### config.mk
export PLATFORM = asap7
export DESIGN_NAME = ce_rate_meter_flat
export DESIGN_NICKNAME = d
export VERILOG_FILES = /design/src/rtl/sim_clk_pkg.sv /design/src/rtl/ce_rate_meter_if.sv /design/src/rtl/sat_counter.sv /design/src/rtl/ce_rate_meter.sv /design/src/flat_wrapper.sv
export SDC_FILE = /design/constraint.sdc
export NUM_CORES = 1
export LEC_CHECK = 0
export ABC_AREA = 1
export BUFFER_PORTS_ARGS = -buffer_cell BUFx2_ASAP7_75t_R
export CAP_MARGIN = 15
export CORE_MARGIN = 2
export CORE_UTILIZATION = 61
export CORNER = BC
export CTS_CLUSTER_SIZE = 28
export DETAILED_ROUTE_END_ITERATION = 10
export GPL_TIMING_DRIVEN = 0
export HOLD_SLACK_MARGIN = 10.0
export PLACE_DENSITY = 0.84
export SYNTH_ARGS = -nofsm -noshare
export SYNTH_HDL_FRONTEND = slang
export SYNTH_SLANG_ARGS = --single-unit
### constraint.sdc
# times in ps, capacitances in fF
create_clock -name clk -period 530 [get_ports clk]
set_input_delay 26.5 -clock clk [delete_from_list [all_inputs] [get_ports clk]]
set_output_delay 26.5 -clock clk [all_outputs]
set_load 2 [all_outputs]
### src/rtl/sim_clk_pkg.sv
// Shared definitions for the simulation clock-enable blocks (divider and rate meter).
package sim_clk_pkg;
  localparam int unsigned INPUT_FREQ_DEFAULT = 25_000_000;
  localparam int unsigned CE_HZ_W            = 12;
  localparam int unsigned TOL_W              = 8;
  localparam int unsigned CNT_W              = CE_HZ_W + 1;
  localparam int unsigned CNT_LIMIT          = 1 << CE_HZ_W;

  typedef enum logic {
    IDLE    = 1'b0,
    MEASURE = 1'b1
  } meter_state_e;
endpackage

### src/rtl/ce_rate_meter_if.sv
// Control and result signals of the clock-enable rate meter.
interface ce_rate_meter_if;
  import sim_clk_pkg::*;

  logic               ce_in;
  logic               enable;
  logic [CE_HZ_W-1:0] target_x_hz;
  logic [TOL_W-1:0]   tolerance;
  logic [CE_HZ_W-1:0] measured_hz;
  logic               saturated;
  logic               in_tol;
  logic               meas_valid;
  logic               busy;

  modport master (
    output ce_in, enable, target_x_hz, tolerance,
    input  measured_hz, saturated, in_tol, meas_valid, busy
  );

  modport slave (
    input  ce_in, enable, target_x_hz, tolerance,
    output measured_hz, saturated, in_tol, meas_valid, busy
  );
endinterface

### src/rtl/sat_counter.sv
// Saturating up-counter with synchronous clear; exposes the count including this cycle's increment.
module sat_counter #(
  parameter int unsigned W     = 13,
  parameter int unsigned LIMIT = 4096
) (
  input  logic         clk,
  input  logic         rst_n,
  input  logic         i_clr,
  input  logic         i_inc,
  output logic [W-1:0] o_total_c
);
  logic [W-1:0] r_count;

  always_comb begin
    o_total_c = r_count;
    if (i_inc && (r_count < W'(LIMIT))) begin
      o_total_c = r_count + W'(1);
    end
  end

  always_ff @(posedge clk) begin
    if (!rst_n) begin
      r_count <= '0;
    end else if (i_clr) begin
      r_count <= '0;
    end else begin
      r_count <= o_total_c;
    end
  end
endmodule

### src/rtl/ce_rate_meter.sv
// Counts ce_in pulses over back-to-back gate windows and reports rate, saturation and
// whether the rate lies within tolerance of the programmed target.
module ce_rate_meter
  import sim_clk_pkg::*;
#(
  parameter int unsigned INPUT_FREQ  = INPUT_FREQ_DEFAULT,
  parameter int unsigned GATE_CYCLES = INPUT_FREQ
) (
  input logic            clk,
  input logic            rst_n,
  ce_rate_meter_if.slave bus
);
  localparam int unsigned GATE_W = (GATE_CYCLES > 1) ? $clog2(GATE_CYCLES) : 1;
  localparam logic [GATE_W-1:0] GATE_LAST = GATE_W'(GATE_CYCLES - 1);

  meter_state_e              r_state;
  meter_state_e              w_state_nxt;
  logic [GATE_W-1:0]         r_gate;
  logic                      w_final;
  logic                      w_cnt_clr;
  logic [CNT_W-1:0]          w_total;
  logic                      w_sat;
  logic [CE_HZ_W-1:0]        w_meas_hz;
  logic signed [CNT_W-1:0]   w_diff;
  logic [CNT_W-1:0]          w_abs;
  logic                      w_in_tol;

  logic [CE_HZ_W-1:0]        r_measured_hz;
  logic                      r_saturated;
  logic                      r_in_tol;
  logic                      r_meas_valid;
  logic                      r_busy;

  always_ff @(posedge clk) begin
    if (!rst_n) begin
      r_state <= IDLE;
    end else begin
      r_state <= w_state_nxt;
    end
  end

  // The enabling cycle in IDLE is window cycle 0; clearing counters on the final cycle
  // makes the next cycle window cycle 0 with no dead cycle.
  always_comb begin
    w_state_nxt = r_state;
    w_final     = 1'b0;
    w_cnt_clr   = 1'b1;
    case (r_state)
      IDLE: begin
        if (bus.enable) begin
          w_state_nxt = MEASURE;
          w_cnt_clr   = 1'b0;
        end
      end
      MEASURE: begin
        if (!bus.enable) begin
          w_state_nxt = IDLE;
        end else begin
          w_final   = (r_gate == GATE_LAST);
          w_cnt_clr = w_final;
        end
      end
      default: w_state_nxt = IDLE;
    endcase
  end

  always_ff @(posedge clk) begin
    if (!rst_n) begin
      r_gate <= '0;
    end else if (w_cnt_clr) begin
      r_gate <= '0;
    end else begin
      r_gate <= r_gate + GATE_W'(1);
    end
  end

  sat_counter #(
    .W     (CNT_W),
    .LIMIT (CNT_LIMIT)
  ) u_pulse_cnt (
    .clk       (clk),
    .rst_n     (rst_n),
    .i_clr     (w_cnt_clr),
    .i_inc     (bus.ce_in),
    .o_total_c (w_total)
  );

  // Result of the window ending this cycle, including this cycle's pulse.
  always_comb begin
    w_sat     = (w_total >= CNT_W'(CNT_LIMIT));
    w_meas_hz = w_sat ? '1 : w_total[CE_HZ_W-1:0];
    w_diff    = $signed({1'b0, w_meas_hz}) - $signed({1'b0, bus.target_x_hz});
    w_abs     = w_diff[CNT_W-1] ? $unsigned(-w_diff) : $unsigned(w_diff);
    w_in_tol  = !w_sat && (w_abs <= CNT_W'(bus.tolerance));
  end

  always_ff @(posedge clk) begin
    if (!rst_n) begin
      r_measured_hz <= '0;
      r_saturated   <= 1'b0;
      r_in_tol      <= 1'b0;
      r_meas_valid  <= 1'b0;
      r_busy        <= 1'b0;
    end else begin
      r_meas_valid <= w_final;
      r_busy       <= (w_state_nxt == MEASURE);
      if (w_final) begin
        r_measured_hz <= w_meas_hz;
        r_saturated   <= w_sat;
        r_in_tol      <= w_in_tol;
      end
    end
  end

  assign bus.measured_hz = r_measured_hz;
  assign bus.saturated   = r_saturated;
  assign bus.in_tol      = r_in_tol;
  assign bus.meas_valid  = r_meas_valid;
  assign bus.busy        = r_busy;
endmodule
### src/flat_wrapper.sv
// flat-port wrapper written by rule: the top's interface ports become plain ports
module ce_rate_meter_flat import sim_clk_pkg::*;
#(
  parameter int unsigned INPUT_FREQ  = INPUT_FREQ_DEFAULT,
  parameter int unsigned GATE_CYCLES = INPUT_FREQ
)
  (clk, rst_n, bus_ce_in, bus_enable, bus_target_x_hz, bus_tolerance, bus_measured_hz, bus_saturated, bus_in_tol, bus_meas_valid, bus_busy);
  ce_rate_meter_if bus_i ();
  input logic clk;
  input logic rst_n;
  input wire logic [$bits(bus_i.ce_in)-1:0] bus_ce_in;
  input wire logic [$bits(bus_i.enable)-1:0] bus_enable;
  input wire logic [$bits(bus_i.target_x_hz)-1:0] bus_target_x_hz;
  input wire logic [$bits(bus_i.tolerance)-1:0] bus_tolerance;
  output wire logic [$bits(bus_i.measured_hz)-1:0] bus_measured_hz;
  output wire logic [$bits(bus_i.saturated)-1:0] bus_saturated;
  output wire logic [$bits(bus_i.in_tol)-1:0] bus_in_tol;
  output wire logic [$bits(bus_i.meas_valid)-1:0] bus_meas_valid;
  output wire logic [$bits(bus_i.busy)-1:0] bus_busy;
  assign bus_i.ce_in = bus_ce_in;
  assign bus_i.enable = bus_enable;
  assign bus_i.target_x_hz = bus_target_x_hz;
  assign bus_i.tolerance = bus_tolerance;
  assign bus_measured_hz = bus_i.measured_hz;
  assign bus_saturated = bus_i.saturated;
  assign bus_in_tol = bus_i.in_tol;
  assign bus_meas_valid = bus_i.meas_valid;
  assign bus_busy = bus_i.busy;
  ce_rate_meter #(.INPUT_FREQ(INPUT_FREQ), .GATE_CYCLES(GATE_CYCLES)) u_core (.clk(clk), .rst_n(rst_n), .bus(bus_i));
endmodule
==> results.yml, run 1 <==
run_status:
  status: "complete, no violations"
route:
  wl_per_cell_um: 1.58
  drc: 0
  via_count: 4277
  dr.pass1.iters: 3
  ant_nets: 0
  drtIter0Drc: 62
  drt-total-wl_mm: 1.09
  vias_per_cell: 6.21
timing:
  fmax_mhz: 2290
  hold_viol: 0
  setup_violations: 0
  min_period_ps: 437
  slew_headroom: 0.803
  tns_ps: 0
  slew_viol_final: 0
  fin_skew_ps: 6.34
  rsz0062_at_grt: "no"
  tightest_slew_ps: 63.0
  fin_crit_sh: 0.825
cells_and_area:
  final_cell_mix: "108 x INVx1, 86 x NAND2x1, 69 x NOR2x1, 54 x DFFHQNx1, 50 x BUFx2"
  mostFrequentLayoutCell: "INVx1"
  n_antenna_cell: 0
  syn2layout_area_growth_pct: 9.14
  nFillCells: 523
  drive_above_1_share: 0.228
  nets: 639
placed_design:
  dp_hpwl_um: 943
  gp_routability_congestion: 0.556
  port_buffers: 39
grt:
  overflow: 0
  grt_max_degree: 20
  grt_util_all_layers: 0.0662
  grt_pass1_vias: 4308
  grt_pass1_wl_mm: 1.88
critical_path:
  critical_path_class: "reg2reg"
  rrSetupSlack_ps: 93
  r2r_end: "u_core.bus.in_tol"
  timing.rr.start: "u_core.u_pulse_cnt.r_count[4]"
  cp-end-kind: "flip-flop"
  critPathLaunchType: "flip-flop"
  crit_path_start: "u_core.u_pulse_cnt.r_count[4]"
  arrival_ps: 472
  critPathCapture: "u_core.bus.in_tol"
  reg2regPathDepth: 24
  crit_path_max_fanout: 10
  worstPathRequired_ps: 564
clocking:
  cts_tree: "done"
  cts_sinks: 54
  clock_path_buffers: 2
  numCtsBuffers: 5
  htreeDepth: 2
  clkTransAtPathRegs_ps: 40
  cts_setup_buffers: 0
  clockRootBuffer: "BUFx2"
  clk_latency_ps: 47
synth:
  synthXorXnorAreaFrac: 0.0853
  avgSynthCellArea_um2: 0.113
  synth-simple-area-share: 0.375
  ys_seq_area_frac: 0.246
  synth_comb_area_leader: "simple AND/OR/NAND/NOR gates"
  ys_ff_latch: 54
  synth.distinct_cells: 32
  syn_nets: 591
  postSynthCellCount: 566
  yosysWarnings: 1
  syn_area_um2: 64.1
  synth_compound_area_frac: 0.201
  synthAdderAreaFrac: 0.00318
floorplan:
  num_io_pins: 40
  die-area_um2: 203
  start_util: 0.632
  die_w_um: 14.3
  coreArea_um2: 101
  die_h_um: 14.3
  rows: 37
power_and_ir_drop:
  leakagePower_nw: 45.8
  p_per_area_nw_per_um2: 4470
  finalPower_w: 0.000313
  peakVddDrop_v: 0.00177
run:
  drv_cap: 0
min_path:
  min-delay-start: "rst_n"
  hold_class: "in2reg"
per-stage QoR:
stage	setup WS [ps]	std cells	area [µm²]	hold WS (ps)	util
2_1_floorplan	125	566	64.1	34.1	-
5_1_grt	69.5	689	70.0	11.7	0.690
3_5_place_dp	97.9	679	69.1	42.2	0.681
6_report	92.8	689	70.0	13.0	0.690
4_1_cts	91.8	689	70.0	12.2	0.690
3_3_place_gp	101	679	69.1	42.2	0.681
power breakdown:
group / internal (W) / leakage [nW] / switching (W)
combinational: 0.0000340 / 36.4 / 0.0000469
sequential: 0.000154 / 8.90 / 0.000000723
clock: 0.0000197 / 0.511 / 0.0000577
total: 0.000207 / 45.8 / 0.000105
routing by layer:
metal | global-route usage | wire (µm) | vias up
M6 | 0 | 0 | 0
M1 | - | - | 1875
M7 | 0 | 0 | -
M5 | 0.0155 | 27 | 0
M3 | 0.145 | 566 | 159
M2 | 0.141 | 412 | 2217
M4 | 0.0159 | 83 | 26
worst min path at each step:
stage,endpoint,slack (ps),cells after the start
floorplan,u_core.r_state,34,1
global placement,u_core.bus.measured_hz[10],42,1
detailed placement,u_core.bus.measured_hz[9],42,1
CTS,u_core.bus.in_tol,12,4
global route,u_core.bus.in_tol,12,4
finish,u_core.bus.in_tol,13,4
what timing repair did:
action	4_1_cts	5_1_grt
hold buffers	2	0
gates resized for setup	0	0
endpoints found under the hold margin	6	0
flip-flops by register name, indices dropped and copies added, names as in the netlist:
register and count:
u_core.bus.saturated 1, u_core.bus.meas_valid 1, u_core.bus.measured_hz 12, u_core.bus.in_tol 1, u_core.r_gate 25, u_core.r_state 1
u_core.u_pulse_cnt.r_count 13
worst max-delay path, stage by stage, from the launching register on:
cell      delay (ps)
DFFHQNx1          59
NOR2x2            24
NAND2x2           15
NOR2x1            10
AOI21x1           11
BUFx6f            20
BUFx12f           18
NAND3x2           10
FAx1              30
INVx1             22
AOI21x1           12
OAI21x1           17
INVx2             11
NOR2x1            11
OAI21x1           16
NAND2x2           20
AOI21x1           19
NAND2x1           17
AOI21x1           13
NOR2x1            14
NAND2x1           11
NAND2x1            8
AOI21x1           10
OAI21x1           10
AOI21x1           10
synthesized netlist by cell type:
library cell / count / area share
NOR2x2: 6 / 0.014
XNOR2x2: 4 / 0.010
OR4x1: 10 / 0.016
FAx1: 1 / 0.0032
DFFHQNx1: 54 / 0.25
OR2x2: 3 / 0.0041
OA211x2: 1 / 0.0018
NAND3x2: 1 / 0.0045
AND3x1: 32 / 0.044
XOR2x2: 29 / 0.073
NOR3x1: 4 / 0.010
AO21x1: 17 / 0.023
INVx1: 108 / 0.074
NAND2x1: 86 / 0.12
INVx2: 2 / 0.0018
OR5x1: 3 / 0.0055
NOR2x1: 69 / 0.094
NAND2x2: 7 / 0.016
NAND3x1: 13 / 0.033
OA21x2: 19 / 0.030
AND2x2: 10 / 0.014
BUFx2: 4 / 0.0045
BUFx12f: 1 / 0.0041
BUFx6f: 2 / 0.0045
AND4x1: 1 / 0.0016
XOR2x1: 1 / 0.0027
AOI221x1: 4 / 0.013
AND2x4: 1 / 0.0023
AOI21x1: 40 / 0.073
AOI211x1: 2 / 0.0055
OAI21x1: 30 / 0.055
INVx4: 1 / 0.0014
cell families (layout without fill, tap and decap cells):
kind of cell,Yosys count,in the layout
simple gates,246,246
buf+inv,118,167
compound gates,113,113
flops,54,54
xor+xnor,34,34
fa+ha+maj,1,1
final cells by class:
cell class	count	area (µm²)	share of cell area
multi-input cells	394	42.6	0.609
flip-flops and latches	54	15.7	0.225
inverters	111	4.93	0.0704
repair buffers	41	2.99	0.0427
well taps	74	2.16	0.0308
plain buffers	7	0.846	0.0121
clock buffers	5	0.365	0.00521
clock inverters	3	0.350	0.00500
Power figures use the tool's default switching activity.
==> inputs of run 2 (changes only) <==
--- a/config.mk
+++ b/config.mk
@@ -5,17 +5,17 @@
 export SDC_FILE = /design/constraint.sdc
 export NUM_CORES = 1
 export LEC_CHECK = 0
-export ABC_AREA = 1
+export ABC_AREA = 0
 export BUFFER_PORTS_ARGS = -buffer_cell BUFx2_ASAP7_75t_R
 export CAP_MARGIN = 15
 export CORE_MARGIN = 2
-export CORE_UTILIZATION = 61
+export CORE_UTILIZATION = 55
 export CORNER = BC
 export CTS_CLUSTER_SIZE = 28
 export DETAILED_ROUTE_END_ITERATION = 10
 export GPL_TIMING_DRIVEN = 0
 export HOLD_SLACK_MARGIN = 10.0
-export PLACE_DENSITY = 0.84
+export PLACE_DENSITY = 0.8
 export SYNTH_ARGS = -nofsm -noshare
 export SYNTH_HDL_FRONTEND = slang
 export SYNTH_SLANG_ARGS = --single-unit
==> constraint.sdc (replaced) <==
# times in ps, capacitances in fF
create_clock -name clk -period 370 [get_ports clk]
set_input_delay 18.5 -clock clk [delete_from_list [all_inputs] [get_ports clk]]
set_output_delay 18.5 -clock clk [all_outputs]
set_load 2 [all_outputs]
==> results.yml, run 2 <==
run_status:
  status: "finished, violations left"
  violations: "negative setup slack"
timing:
  min_period_ps: 438
  setup_violations: 1
  rsz0062_at_grt: "yes"
  tightest_slew_ps: 73.9
  slew_headroom: 0.769
  fin_crit_sh: 1.18
  fin_ws_ps: -67.5
  slew_viol_final: 0
  fin_skew_ps: 6.29
  fmax_mhz: 2290
  hold_viol: 0
synth:
  synth_ff_type: "DFFHQNx1"
  async_reset_ff_frac: 0
  yosysMostFrequentCell: "DFFHQNx1"
  syn_area_um2: 60.6
  yosysTopAreaCell: "DFFHQNx1"
  ys_ff_latch: 54
  avgSynthCellArea_um2: 0.122
  synth.distinct_cells: 43
  syn_nets: 520
  synthTopCellsByArea: "DFFHQNx1 26%, NAND2x1 6.8%, OA211x2 5.6%, XNOR2x2 5.3%, AND3x1 4.8%"
  synth_common_cells: "54 x DFFHQNx1, 53 x INVx1, 47 x NAND2x1, 33 x AND3x1, 33 x OR3x1"
  yosysWarnings: 1
  synth_top_area_frac: 0.260
  ys_seq_area_frac: 0.260
  postSynthCellCount: 495
critical_path:
  rrSetupSlack_ps: -68
  path_buf_inv: 3
  crit_chain: "OR4x1 -> OR5x1 -> AND2x4 -> BUFx12f -> BUFx12f -> NAND2x2 -> FAx1 -> AO32x1 -> OAI22x1 -> AO211x2 -> AOI22x1 -> BUFx6f -> OA211x2 -> AOI211x1 -> OA31x2 -> OR5x1 -> AND5x1 -> OR2x2"
  crit_path_max_fanout: 7
  worstPathRequired_ps: 410
  cp-end-kind: "flip-flop"
  r2r_end: "u_core.bus.in_tol"
  reg2regPathDepth: 18
  timing.rr.start: "u_core.u_pulse_cnt.r_count[0]"
  crit_path_top_delay_cell: "DFFHQNx2"
  critPathLaunchType: "flip-flop"
  critical-path-max-stage-delay_ps: 48
  arrival_ps: 477
  critical_path_class: "reg2reg"
  critPathTopFamily: "simple AND/OR/NAND/NOR gates"
route:
  wl_per_cell_um: 1.87
  dr.pass1.iters: 4
  drt-total-wl_mm: 1.22
  drc: 0
  via_count: 4666
  vias_per_cell: 7.15
  drtIter0Drc: 133
  ant_nets: 0
min_path:
  hold_class: "in2reg"
  hold_depth: 3
  min_to: "u_core.bus.measured_hz[2]"
  min-delay-start: "rst_n"
grt:
  grt_max_degree: 20
  overflow: 0
  grt_pass1_wl_mm: 1.99
  grt_util_all_layers: 0.0687
  grt_pass1_vias: 4402
power_and_ir_drop:
  finalPower_w: 0.000439
  peakVddDrop_v: 0.00302
  leakagePower_nw: 50.1
  p_per_area_nw_per_um2: 6230
placed_design:
  dp_hpwl_um: 955
  gp_routability_congestion: 0.565
  dp_slack_ps: -117
  port_buffers: 37
  dpl_cell_area_um2: 65.9
floorplan:
  coreArea_um2: 107
  die_h_um: 14.5
  die-area_um2: 210
  die_w_um: 14.5
  rows: 38
  num_io_pins: 40
  start_util: 0.566
run:
  drv_cap: 0
cells_and_area:
  nets: 601
  largest_reg_flops: 25
  final_area_um2: 70.5
  postLayoutCoreUtil: 0.660
  syn2layout_area_growth_pct: 16.5
  final_cell_mix: "56 x BUFx2, 53 x INVx1, 53 x DFFHQNx1, 44 x NAND2x1, 37 x BUFx3"
  drive_above_1_share: 0.442
  registers.top_by_ff_count: "u_core.r_gate"
  mostFrequentLayoutCell: "BUFx2"
  n_antenna_cell: 0
clocking:
  cts_tree: "done"
  htreeDepth: 2
  numCtsBuffers: 5
  clkTransAtPathRegs_ps: 44
  clock_path_buffers: 2
  clk_latency_ps: 46
  clockRootBuffer: "BUFx2"
  cts_sinks: 54
run 2: cell count changes after synthesis, moves of 18 or more:
| cell | delta |
|---|---|
| OR3x1 | +33 |
| OA211x2 | +28 |
| NOR2x1 | -50 |
| NAND2x1 | -39 |
| AOI21x1 | -34 |
| OAI21x1 | -18 |
| INVx1 | -55 |
run 2: tightest hold or removal path: cells and delay by family:
family | cells | cell delay, ps
buffers and inverters | 2 | 28
AOI/OAI and AO/OA | 1 | 28
run 2: stage by stage:
stage / TNS [ps] / cells / hold WS, ps
global placement: -153 / 608 / 45.1
detailed placement: -163 / 608 / 45.3
global route: -79.8 / 653 / 10.1
finish: -67.5 / 653 / 12.5
CTS: -80.4 / 645 / 13.1
floorplan: -105 / 495 / 26.9
run 2: worst max path at each step:
stage                                   from                 to  slack (ps)  cells past startpoint
2_1_floorplan  u_core.u_pulse_cnt.r_count[4]  u_core.bus.in_tol         -85                     20
3_3_place_gp   u_core.u_pulse_cnt.r_count[4]  u_core.bus.in_tol        -113                     20
3_5_place_dp   u_core.u_pulse_cnt.r_count[4]  u_core.bus.in_tol        -117                     20
4_1_cts        u_core.u_pulse_cnt.r_count[5]  u_core.bus.in_tol         -80                     19
5_1_grt        u_core.u_pulse_cnt.r_count[0]  u_core.bus.in_tol         -80                     18
6_report       u_core.u_pulse_cnt.r_count[0]  u_core.bus.in_tol         -68                     18
run 2: per-layer routing:
metal	global-route usage	share of wire	wire (µm)	vias up
M7	0	0	0	-
M6	0	0	0	0
M5	0.0155	0.031	38	0
M4	0.0127	0.065	79	29
M3	0.160	0.55	668	212
M2	0.139	0.36	438	2521
M1	-	-	-	1904
run 2: timing repair:
action / 4_1_cts / 5_1_grt
hold buffers: 4 / 0
gates resized for setup: 6 / 6
hold endpoints to repair: 12 / 0
pin swaps: 16 / 19
setup buffers: 26 / 11
setup endpoints to repair: 3 / 2
cloned: 0 / 0
run 2: logic make-up after synthesis:
logic type      share of synthesized area
compound gates                      0.241
xor+xnor                           0.0929
fa+ha+maj                          0.0120
buf+inv                            0.0684
flops                               0.260
simple gates                        0.325
run 2: layout make-up:
cell class	count	area [µm²]
inverters	53	2.32
clock inverters	3	0.744
repair buffers	78	6.34
multi-input cells	368	41.1
well taps	76	2.22
plain buffers	16	1.72
clock buffers	5	0.365
fillers	564	36.4
flip-flops and latches	54	15.8
run 2: report_power, final:
| group | total (W) | switching [W] | internal [W] | leakage [nW] |
|---|---|---|---|---|
| sequential | 0.000221 | 0.000000560 | 0.000220 | 8.94 |
| clock | 0.000109 | 0.0000812 | 0.0000278 | 0.487 |
| combinational | 0.000110 | 0.0000539 | 0.0000558 | 40.7 |
| total | 0.000439 | 0.000136 | 0.000304 | 50.1 |
